==> src/rtl/imu_bias_remover.sv <==
// Averages the first 2**CAL_LOG2 samples into a bias, then emits sample minus bias as signed 32-bit.
// Registered output, one cycle after sample_valid; no backpressure. Optional deadband: IMU_BIAS_DEADBAND_EN.
module imu_bias_remover #(
  parameter int          DATA_W   = 16,
  parameter int          CAL_LOG2 = 8,
  parameter int unsigned DEADBAND = 4
) (
  input  logic              clk,
  input  logic              reset_n,
  input  logic              sample_valid,
  input  logic [DATA_W-1:0] sample_in,
  input  logic              recalibrate,
  output logic [31:0]       output_32,
  output logic              output_valid,
  output logic              calibrating,
  output logic [31:0]       bias_32
);

  typedef enum logic {CAL, RUN} state_t;

  state_t               state_q, state_d;
  logic signed [31:0]   acc_q, acc_d;
  logic signed [31:0]   bias_q, bias_d;
  logic signed [31:0]   out_q, out_d;
  logic                 out_vld_q, out_vld_d;
  logic [CAL_LOG2-1:0]  cnt_q, cnt_d;
  logic signed [31:0]   sample_ext;
  logic signed [31:0]   acc_sum;
  logic signed [31:0]   diff;
  logic signed [31:0]   corrected;

  if (DATA_W + CAL_LOG2 > 31 || DEADBAND > 32'h7FFF_FFFF) begin : g_param_check
    $error("imu_bias_remover: DATA_W+CAL_LOG2 must be <= 31 and DEADBAND must fit in 31 bits");
  end

  assign sample_ext = {{(32-DATA_W){sample_in[DATA_W-1]}}, sample_in};
  assign acc_sum    = acc_q + sample_ext;
  assign diff       = sample_ext - bias_q;

`ifdef IMU_BIAS_DEADBAND_EN
  localparam logic signed [31:0] DB_S = 32'(DEADBAND);
  assign corrected = (diff >= -DB_S && diff <= DB_S) ? 32'sd0 : diff;
`else
  assign corrected = diff;
`endif

  always_ff @(posedge clk) begin
    if (!reset_n) begin
      state_q   <= CAL;
      acc_q     <= '0;
      cnt_q     <= '0;
      bias_q    <= '0;
      out_q     <= '0;
      out_vld_q <= 1'b0;
    end else begin
      state_q   <= state_d;
      acc_q     <= acc_d;
      cnt_q     <= cnt_d;
      bias_q    <= bias_d;
      out_q     <= out_d;
      out_vld_q <= out_vld_d;
    end
  end

  always_comb begin
    state_d   = state_q;
    acc_d     = acc_q;
    cnt_d     = cnt_q;
    bias_d    = bias_q;
    out_d     = out_q;
    out_vld_d = 1'b0;
    // Recalibrate wins over a coincident sample; the old bias stays visible until replaced.
    if (recalibrate) begin
      state_d = CAL;
      acc_d   = '0;
      cnt_d   = '0;
      out_d   = '0;
    end else if (sample_valid) begin
      case (state_q)
        CAL: begin
          acc_d = acc_sum;
          cnt_d = cnt_q + 1'b1;
          if (cnt_q == '1) begin
            bias_d  = acc_sum >>> CAL_LOG2;
            acc_d   = '0;
            cnt_d   = '0;
            state_d = RUN;
          end
        end
        RUN: begin
          out_d     = corrected;
          out_vld_d = 1'b1;
        end
        default: state_d = CAL;
      endcase
    end
  end

  assign output_32    = out_q;
  assign output_valid = out_vld_q;
  assign calibrating  = (state_q == CAL);
  assign bias_32      = bias_q;

endmodule

==> config.mk <==
export PLATFORM = asap7
export DESIGN_NAME = imu_bias_remover
export DESIGN_NICKNAME = d
export VERILOG_FILES = /design/src/rtl/imu_bias_remover.sv
export SDC_FILE = /design/constraint.sdc
export NUM_CORES = 1
export LEC_CHECK = 0
export CAP_MARGIN = 10
export CORE_MARGIN = 1
export CORE_UTILIZATION = 45
export CORNER = WC
export CTS_BUF_LIST = BUFx8_ASAP7_75t_R BUFx16f_ASAP7_75t_R
export DETAILED_ROUTE_END_ITERATION = 8
export DONT_BUFFER_PORTS = 1
export HOLD_SLACK_MARGIN = 5.0
export MAX_ROUTING_LAYER = M5
export PLACE_DENSITY = 0.65
export SLEW_MARGIN = 40
export SYNTH_ARGS = -nofsm -noshare
export SYNTH_HDL_FRONTEND = slang
export SYNTH_SLANG_ARGS = --single-unit
==> constraint.sdc <==
# times in ps, capacitances in fF
create_clock -name clk -period 770 [get_ports clk]
set_clock_uncertainty 10 [all_clocks]
set_input_delay 0 -clock clk [delete_from_list [all_inputs] [get_ports clk]]
set_output_delay 0 -clock clk [all_outputs]
set_load 1 [all_outputs]
; ---- Word level (Yosys, flattened, before mapping)
; Cells that the tools add are included.
[op_classes]
bitwise_logic = 4
multipliers = 0
n_addsub = 3
div_mod_pow = 0
shift = 0
muxes = 5
n_eq_ne = 1
reduce_logical = 5
magnitude_cmp = 0
[op_table]
columns = cell, n
row1 = $add A32 B16 Y32, 1
row2 = $mux W32, 1
row3 = $sub A16 B24 Y25, 1
row4 = $add A8 B1 Y8 const B, 1
row5 = $eq A8 B8 Y1 const B, 1
row6 = $mux W8, 1
row7 = $not A1 Y1, 4
row8 = $reduce_and A2 Y1, 2
row9 = $reduce_and A4 Y1, 1
row10 = $mux W1, 3
row11 = $reduce_or A3 Y1, 1
row12 = $reduce_or A2 Y1, 1
[totals]
latchBits = 0
wordCells = 24
out_inout_bits = 66
rom_bits = 0
ram_bits = 0
input_bits = 20
mem_count = 0
ff_bits = 98

; ---- Depth between registers and ports, before layout
; Gate-level depths: netlist (run 1).
[logic_depth]
ltp_word = 3
ltp_mapped = 14
mapped_depth_nobuf = 11

; ---- Worst setup path before layout (run 1)
; OpenSTA, ideal clock, no wires.
[synth_timing]
kind = flip-flop to flip-flop
start = reg bias_q[2] (netlist: bias_32[2])
end = reg out_q[23] (netlist: output_32[23])
path_stages_with_launch = 12
required_ps = 732.4
n_path_buf = 1
slack_ps = 131.9
setup_ps = 27.6
synth_period_minus_slack_ps = 638.1
arrival_ps = 600.5
path_cell_list = DFFHQNx1 OA211x2 OR3x1 AO32x1 AO21x1 AO221x1 OR4x1 AO21x1 OAI21x1 FAx1 OA211x2 BUFx2
[synth_between]
elab_chain_len = 1
[synth_rtl]
columns = element, line
row1 = "start, declared", 23  ; logic signed [31:0] bias_q, bias_d;
row2 = "start signal, assigned", 59  ; bias_q <= bias_d;
row3 = $sub A16 B24 Y25, 38  ; assign diff = sample_ext - bias_q;
row4 = named net corrected[23], 30  ; logic signed [31:0] corrected;
row5 = "end signal, assigned", 60  ; out_q <= out_d;
row6 = "end, declared", 24  ; logic signed [31:0] out_q, out_d;
; The timed path passes the listed nets, and every way through them passes these cells.
; A chain may end at the register's enable or synchronous reset.

; ---- Worst setup path in the final report (run 1)
; Ends and elaborated chain as after synthesis.

==> results of run 1 <==
==> metrics by stage <==
stage          instance area, um2  std cells  worst slack (ps)
2_1_floorplan                 118        987               132
3_3_place_gp                  114       1011               129
3_5_place_dp                  114       1013               127
4_1_cts                       119       1061               104
5_1_grt                       119       1062              91.3
6_report                      119       1062               111
==> flip-flops by register name (all words and copies together) (netlist names) <==
register	count
acc_q	32
bias_32	24
cnt_q	8
output_32	25
output_valid	1
state_q	1
==> report_power, final <==
| part | switching (mW) | total [mW] | internal (mW) |
|---|---|---|---|
| clock network | 0.0443 | 0.0828 | 0.0384 |
| registers | 0.00377 | 0.117 | 0.113 |
| logic | 0.0354 | 0.0721 | 0.0356 |
| total | 0.0835 | 0.272 | 0.187 |
==> per-layer routing <==
layer  track usage (%)  vias up  part of all wire (%)
M1                   -     3308                     -
M2                23.7     4706                    39
M3                20.2      444                    48
M4                1.88       75                   9.4
M5                2.74        0                   3.5
M6                   -        0                     0
M7                   -        -                     0
==> layout by cell type, fill, tap and decap left out, drive strengths merged, types with 5 or more instances in the layout <==
cell / synthesis / routed
OAI21: 21 / 21
XOR2: 35 / 35
AND3: 50 / 50
AO221: 12 / 12
AO211: 7 / 7
AOI21: 9 / 9
AO32: 18 / 18
OR3: 40 / 40
DFFHQN: 91 / 91
OAI22: 12 / 12
NAND2: 44 / 44
AO21: 72 / 72
OA22: 7 / 7
AND2: 69 / 69
OR4: 7 / 7
AO22: 20 / 20
OA211: 34 / 34
OR5: 5 / 5
OA21: 44 / 44
XNOR2: 59 / 59
OR2: 13 / 13
INV: 106 / 111
NOR2: 28 / 28
AND5: 8 / 8
NOR3: 8 / 8
AND4: 31 / 31
MAJ: 10 / 10
NAND3: 7 / 7
BUF: 99 / 50
==> worst min-delay path: stages <==
cell and delay (ps):
AND2x2 25, OAI22x1 21, AND5x1 41, AO211x2 29
==> what timing repair did <==
item | in CTS | in global routing
hold buffers | 32 | 1
endpoints found under the hold margin | 86 | 1
setup buffers | 0 | 0
==> final cells by class <==
cell class	instances	area (um2)	share of cell area, %
tap	118	3.44	2.89
timing repair buffer	40	2.97	2.50
sequential	91	26.5	22.3
clock inverter	6	0.802	0.673
clock buffer	10	1.75	1.47
inverter	106	4.67	3.91
multi-input combinational	691	79.0	66.3
==> cells by family after synthesis <==
| group | after synthesis | share of synthesized area, % |
|---|---|---|
| XOR/XNOR | 94 | 12.9 |
| AND/OR/NAND/NOR | 310 | 24.8 |
| buffers and inverters | 205 | 10.4 |
| flip-flops | 91 | 22.5 |
| AO/OA/AOI/OAI | 274 | 27.7 |
| adder cells (fa/ha/maj) | 13 | 1.63 |
==> worst min-delay path by stage <==
| stage | start | to | slack [ps] | depth (start not counted) |
|---|---|---|---|---|
| after detailed placement | sample_valid | acc_q[16]$_SDFFE_PP0P_ | 19 | 2 |
| after CTS | sample_in[12] | output_32[17]$_SDFFE_PP0P_ | 5 | 4 |
| after global placement | sample_valid | acc_q[16]$_SDFFE_PP0P_ | 18 | 2 |
| after global routing | sample_in[2] | acc_q[3]$_SDFFE_PP0P_ | 6 | 6 |
| final | sample_in[14] | acc_q[18]$_SDFFE_PP0P_ | 6 | 4 |
| after floorplan | reset_n | bias_32[8]$_SDFFE_PN0P_ | 16 | 2 |
==> impl_metrics.env, run 1 <==
export IMPL_drv_cap=0
export IMPL_fillers=1333
export IMPL_core_area_um2=257
export IMPL_m4_length_um=255
export IMPL_worst_ir_drop_vdd_uv=1270
export IMPL_tightest_slew_ps=180
export IMPL_fin_crit_sh_pct=85.5
export IMPL_holdWs_ps=6.02
export IMPL_cp_num_buf_inv=0
export IMPL_total_power_mw=0.272
export IMPL_crit_chain="OA211x2, OR3x1, AO32x1, AO21x1, AO221x1, OR4x1, AO21x1, OAI21x1, FAx1, OA211x2"
export IMPL_fmax_mhz=1520
export IMPL_vias=8533
export IMPL_outcome="complete, no violations"
export IMPL_rrSetupSlack_ps=111
export IMPL_synth_top_area_cell="DFFHQNx1"
export IMPL_ios=86
export IMPL_cts_buffers=9
export IMPL_max_stage_delay_ps=112
export IMPL_drive_gt1_share_pct=36.1
export IMPL_synthTopCellsByArea="DFFHQNx1 23%, XNOR2x2 6.8%, AO21x1 5.3%"
export IMPL_dr_wl_m3_um=1300
export IMPL_required_ps=820
export IMPL_finalHoldViolCount=0
export IMPL_synth_common_cells="104 x INVx1, 91 x DFFHQNx1, 83 x BUFx2"
export IMPL_slew_headroom_pct=43.8
export IMPL_synthCells=987
export IMPL_cts_tree="done"
export IMPL_htree_levels=3
export IMPL_syn_num_nets=1010
export IMPL_ys_flop_type="DFFHQNx1"
export IMPL_synth_top_cell_area_share_pct=22.5
export IMPL_grt_pass1_vias=7646
export IMPL_p_per_area_mw_per_mm2=2280
export IMPL_crit_slowest_cell="DFFHQNx1"
export IMPL_finalCriticalPeriod_ps=659
export IMPL_cp_depth=10
export IMPL_drtAntennaViolNets=0
export IMPL_portBuffers=0
export IMPL_grt_usage_pct=13.0
export IMPL_path_class="flip-flop to flip-flop"
export IMPL_drc_errors=0
export IMPL_num_rows=59
export IMPL_ys_ff_latch=91
export IMPL_rsz0062_at_grt="no"
export IMPL_insertion_delay_ps=82
export IMPL_cts_root_buf="BUFx8"
export IMPL_die_w_um=18.2
export IMPL_dpl_hpwl_um=1980
export IMPL_postSynth_asyncResetShare_pct=0
export IMPL_yosysWarnings=1
export IMPL_grt_pass1_wl_um=4130
export IMPL_clk_pin_slew_ps=31
export IMPL_syn_cell_area_um2=118
export IMPL_slew_violations=0
export IMPL_syn_mean_instance_area_um2=0.119
export IMPL_dieArea_um2=330
export IMPL_crit_family="compound AO/OA/AOI/OAI gates"
export IMPL_endpoint_kind="flip-flop"
export IMPL_viasPerCell=8.03
export IMPL_initial_core_util_pct=45.8
export IMPL_area_growth_pct=1.16
export IMPL_timing_rr_end="output_32[23]$_SDFFE_PP0P_"
export IMPL_wirelength_m2_um=1060
export IMPL_cellLeakagePower_nw=1440
export IMPL_yosysSeqAreaShare_pct=22.5
export IMPL_synth_cell_types=47
export IMPL_cp_max_fo=7
export IMPL_drt_wl_total_um=2710
export IMPL_rr_worst_depth=10
export IMPL_setup_viol=0
export IMPL_start_kind="flip-flop"
export IMPL_final_setup_tns_ps=0
export IMPL_grt_max_degree=48
export IMPL_cp_arrival_ps=708
export IMPL_n_antenna_cell=0
export IMPL_num_nets_final=962
export IMPL_r2r_start="bias_32[2]$_SDFFE_PN0P_"
export IMPL_crit_end="output_32[23]$_SDFFE_PP0P_"
export IMPL_grt_ovfl_total=0
export IMPL_gp_congestion=0.634
export IMPL_die_y_um=18.2
export IMPL_post_route_util_pct=46.3
export IMPL_cts_sink_count=91
export IMPL_ctsResizeCount=0
export IMPL_synth_most_common_cell="INVx1"
export IMPL_clk_path_buf_depth=2
export IMPL_wl_per_cell_um=2.55
export IMPL_dr_pass1_iters=4
export IMPL_min_path_type="primary input to flip-flop"
export IMPL_crit_start="bias_32[2]$_SDFFE_PN0P_"
export IMPL_drt_iter0_drc=190
Power figures use the tool's default switching activity.
==> run 2: changes to the inputs <==
- CORE_UTILIZATION: 45 -> 65
- PLACE_DENSITY: 0.65 -> 0.87
==> impl_metrics.env, run 2 (same netlist as run 1, synthesis figures left out) <==
export IMPL_regMostFlops="acc_q"
export IMPL_cts_root_buf="BUFx8"
export IMPL_final_setup_tns_ps=0
export IMPL_worst_ir_drop_vdd_uv=977
export IMPL_n_antenna_cell=0
export IMPL_cts_buffers=9
export IMPL_num_rows=49
export IMPL_dr_wl_m3_um=1290
export IMPL_slew_headroom_pct=42.1
export IMPL_cp_max_fo=7
export IMPL_wirelength_m2_um=836
export IMPL_gr_usage_m3_pct=26.4
export IMPL_finalCriticalPeriod_ps=663
export IMPL_clk_path_buf_depth=2
export IMPL_grt_usage_pct=16.9
export IMPL_start_kind="flip-flop"
export IMPL_slew_violations=0
export IMPL_die_y_um=15.5
export IMPL_grt_pass1_vias=7734
export IMPL_cp_arrival_ps=714
export IMPL_finalHoldViolCount=0
export IMPL_core_area_um2=177
export IMPL_die_w_um=15.5
export IMPL_gp_congestion=0.662
export IMPL_initial_core_util_pct=66.5
export IMPL_drt_iter0_drc=290
export IMPL_dr_pass1_iters=4
export IMPL_use_m4_pct=4.58
export IMPL_cts_sink_count=91
export IMPL_portBuffers=0
export IMPL_layout_common_cells="104 x INVx1, 91 x DFFHQNx1, 71 x AO21x1"
export IMPL_area_growth_pct=1.91
export IMPL_num_nets_final=965
export IMPL_largest_register_ffs=32
export IMPL_htree_levels=3
export IMPL_crit_start="bias_32[2]$_SDFFE_PN0P_"
export IMPL_insertion_delay_ps=82
export IMPL_p_per_area_mw_per_mm2=2410
export IMPL_min_path_type="primary input to flip-flop"
export IMPL_endpoint_kind="flip-flop"
export IMPL_dpl_hpwl_um=1850
export IMPL_ios=86
export IMPL_drt_wl_total_um=2640
export IMPL_rsz0062_at_grt="no"
export IMPL_r2r_start="bias_32[2]$_SDFFE_PN0P_"
export IMPL_fillers=893
export IMPL_post_cts_setup_buffers=0
export IMPL_vias=8921
export IMPL_outcome="complete, no violations"
export IMPL_drv_cap=0
export IMPL_drtAntennaViolNets=0
export IMPL_wl_per_cell_um=2.52
export IMPL_clk_pin_slew_ps=32
export IMPL_fin_crit_sh_pct=86.2
export IMPL_fmax_mhz=1510
export IMPL_m2_usage_pct=29.2
export IMPL_cellLeakagePower_nw=1470
export IMPL_fin_cells=1045
export IMPL_busiest_layer="M2"
export IMPL_setup_viol=0
export IMPL_dieArea_um2=239
export IMPL_path_class="flip-flop to flip-flop"
export IMPL_layout_commonest_cell="INVx1"
export IMPL_grt_pass1_wl_um=4040
export IMPL_ctsResizeCount=0
export IMPL_cts_tree="done"
export IMPL_drive_gt1_share_pct=36.3
export IMPL_dp_cells=993
export IMPL_tightest_slew_ps=185
export IMPL_grt_ovfl_total=0
export IMPL_grt_max_degree=48
export IMPL_drc_errors=0
export IMPL_m4_length_um=439
export IMPL_required_ps=821
export IMPL_min_from="sample_in[3]"
export IMPL_viasPerCell=8.54
-- run 2: where the power goes --
part           switching [mW]  leakage, nW  internal [mW]
Combinational          0.0357         1180         0.0360
Clock                  0.0455         58.6         0.0547
Sequential            0.00384          232          0.113
-- run 2: repair_timing --
| item | 4_1_cts | 5_1_grt |
|---|---|---|
| endpoints found under the setup margin | 0 | 0 |
| hold endpoints to repair | 82 | 7 |
| hold buffers | 32 | 2 |
-- run 2: layout make-up --
type	instances	area, um2	share of cell area, %
multi-input cells	691	79.0	65.8
flip-flops and latches	91	26.5	22.1
clock buffers	12	2.54	2.11
well taps	98	2.86	2.38
repair buffers	43	3.41	2.84
inverters	106	4.67	3.89
clock inverters	4	1.04	0.862
-- run 2: path summary, 6_finish.rpt --
check	endpoint	slack, ps	cells past startpoint
worst max-delay path	output_32[23]$_SDFFE_PP0P_	107	10
worst min-delay path	output_32[3]$_SDFFE_PP0P_	8	3
worst max register to register	output_32[23]$_SDFFE_PP0P_	107	10
worst min register to register	output_32[8]$_SDFFE_PP0P_	68	1
-- run 2: stage by stage --
stage / total power [mW] / hold WS, ps / util [%] / setup WS, ps / instance area (um2)
after global routing: 0.296 / 5.19 / 67.8 / 90.0 / 120
final: 0.290 / 7.63 / 67.8 / 107 / 120
after detailed placement: 0.187 / 17.5 / 64.2 / 127 / 114
after floorplan: 0.186 / 16.3 / - / 132 / 118
after CTS: 0.289 / 5.33 / 67.6 / 101 / 120
after global placement: 0.186 / 18.6 / 64.0 / 134 / 113
-- run 2: layer usage --
metal  up-vias  part of all wire (%)
M7           -                     0
M4         103                    17
M6           0                     0
M3         765                    49
M1        3317                     -
M2        4736                    32
M5           0                   2.8
-- run 2: critical path: stages (launching register included) --
cell and delay, ps:
DFFHQNx1 114, OA211x2 63, OR3x1 54, AO32x1 54, AO21x1 50, AO221x1 62, OR4x1 61, AO21x1 36
OAI21x1 17, FAx1 70, OA211x2 53
==> run 3: changes to the inputs <==
- ABC_AREA: default -> 1
==> impl_metrics.env, run 3 <==
export IMPL_outcome="complete, no violations"
export IMPL_cts_buffers=9
export IMPL_regMostFlops="acc_q"
export IMPL_final_setup_tns_ps=0
export IMPL_ios=86
export IMPL_insertion_delay_ps=80
export IMPL_required_ps=821
export IMPL_synth_most_common_cell="INVx1"
export IMPL_syn_mean_instance_area_um2=0.110
export IMPL_cellLeakagePower_nw=1590
export IMPL_holdWs_ps=8.26
export IMPL_postSynth_asyncResetShare_pct=0
export IMPL_ys_ff_latch=91
export IMPL_largest_register_ffs=32
export IMPL_finalHoldViolCount=0
export IMPL_slew_violations=0
export IMPL_yosysWarnings=1
export IMPL_worst_ir_drop_vdd_uv=1090
export IMPL_cts_sink_count=91
export IMPL_drv_cap=0
export IMPL_slew_headroom_pct=39.4
export IMPL_die_w_um=16.4
export IMPL_yosysSeqAreaShare_pct=19.8
export IMPL_clk_pin_slew_ps=29
export IMPL_finalCriticalPeriod_ps=586
export IMPL_num_nets_final=1222
export IMPL_setup_viol=0
export IMPL_ys_flop_type="DFFHQNx1"
export IMPL_layout_commonest_cell="INVx1"
export IMPL_drt_wl_total_um=2650
export IMPL_syn_num_nets=1238
export IMPL_drt_iter0_drc=74
export IMPL_htree_levels=3
export IMPL_gp_congestion=0.700
export IMPL_grt_usage_pct=16.0
export IMPL_cts_root_buf="BUFx8"
export IMPL_synth_cell_types=31
export IMPL_synth_top_area_cell="DFFHQNx1"
export IMPL_p_per_area_mw_per_mm2=2060
export IMPL_initial_core_util_pct=66.6
export IMPL_path_class="flip-flop to flip-flop"
export IMPL_fillers=998
export IMPL_portBuffers=0
export IMPL_grt_pass1_wl_um=4230
export IMPL_cp_arrival_ps=637
export IMPL_dpl_hpwl_um=2110
export IMPL_start_kind="flip-flop"
export IMPL_grt_ovfl_total=0
export IMPL_synthCells=1215
export IMPL_min_path_type="primary input to flip-flop"
export IMPL_syn_cell_area_um2=134
export IMPL_core_area_um2=201
export IMPL_synth_top_cell_area_share_pct=19.8
export IMPL_grt_max_degree=49
export IMPL_dieArea_um2=267
export IMPL_drc_errors=0
export IMPL_vias=9296
export IMPL_holdBufCountCts=30
export IMPL_viasPerCell=7.11
export IMPL_endpoint_kind="flip-flop"
export IMPL_post_cts_setup_buffers=0
export IMPL_fmax_mhz=1710
export IMPL_num_rows=52
export IMPL_cts_tree="done"
export IMPL_fin_crit_sh_pct=76.1
export IMPL_tightest_slew_ps=194
export IMPL_n_antenna_cell=0
export IMPL_clk_path_buf_depth=2
export IMPL_rsz0062_at_grt="no"
export IMPL_drtAntennaViolNets=0
export IMPL_layout_common_cells="212 x INVx1, 150 x NOR2x1, 146 x AOI21x1"
export IMPL_dr_pass1_iters=4
export IMPL_cp_max_fo=48
export IMPL_synth_common_cells="213 x INVx1, 150 x NOR2x1, 146 x AOI21x1"
export IMPL_grt_pass1_vias=8510
export IMPL_wl_per_cell_um=2.02
export IMPL_area_growth_pct=2.64
export IMPL_die_y_um=16.4
export IMPL_synthTopCellsByArea="DFFHQNx1 20%, AOI21x1 13%, OAI21x1 11%"
export IMPL_drive_gt1_share_pct=23.0
run 3: worst paths after layout:
kind	from	endpoint	slack (ps)	depth (start not counted)
max	cnt_q[1]$_SDFFE_PP0P_	bias_32[11]$_SDFFE_PN0P_	184	10
min reg2reg	output_32[30]$_SDFFE_PP0P_	output_32[30]$_SDFFE_PP0P_	69	1
min	sample_in[8]	bias_32[0]$_SDFFE_PN0P_	8	4
max reg2reg	cnt_q[1]$_SDFFE_PP0P_	bias_32[11]$_SDFFE_PN0P_	184	10
run 3: power breakdown:
| part | internal (mW) | switching, mW | total, mW |
|---|---|---|---|
| Sequential | 0.112 | 0.00303 | 0.116 |
| Clock | 0.0349 | 0.0426 | 0.0775 |
| Combinational | 0.0362 | 0.0522 | 0.0897 |
| Total | 0.184 | 0.0978 | 0.283 |
run 3: kinds of logic (layout without fill, tap and decap cells):
kind of cell	Yosys count	count (layout)	synth area share, %
AO/OA/AOI/OAI	367	367	30.5
XOR/XNOR	107	107	12.8
adder cells (fa/ha/maj)	6	6	0.751
buffers and inverters	286	275	11.4
flip-flops	91	91	19.8
AND/OR/NAND/NOR	358	358	24.6
run 3: routing by layer:
layer  track usage (%)  wire, um  vias up
M1                   -         -     3733
M2                27.6       891     4980
M3                26.2      1330      514
M4                3.03       342       69
M5                2.60        76        0
M6                   -         0        0
M7                   -         0        -
run 3: per-stage QoR:
step                cells  instance area, um2  utilization (%)  power (mW)  worst slack, ps
detailed placement   1258                 132             65.6       0.204              244
floorplan            1215                 134                -       0.202              276
finish               1308                 137             68.4       0.283              184
global route         1308                 137             68.4       0.291              171
global placement     1258                 132             65.6       0.203              253
CTS                  1304                 137             68.0       0.283              194
run 3: cell type report:
type / count / area, um2 / area share [%]
Tap cell: 104 / 3.03 / 2.21
Timing Repair Buffer: 41 / 3.57 / 2.60
Clock inverter: 7 / 1.02 / 0.743
Sequential cell: 91 / 26.5 / 19.3
Multi-Input combinational cell: 838 / 92.0 / 67.0
Clock buffer: 9 / 1.57 / 1.15
Inverter: 218 / 9.62 / 7.00
run 3: critical path: stages, from the launching register on:
cell	delay [ps]
DFFHQNx1	92
NOR2x1	31
AND3x1	46
AND3x1	48
AND3x1	65
AND3x1	48
BUFx5	82
OAI21x1	33
BUFx2	40
AOI21x1	17
BUFx2	33
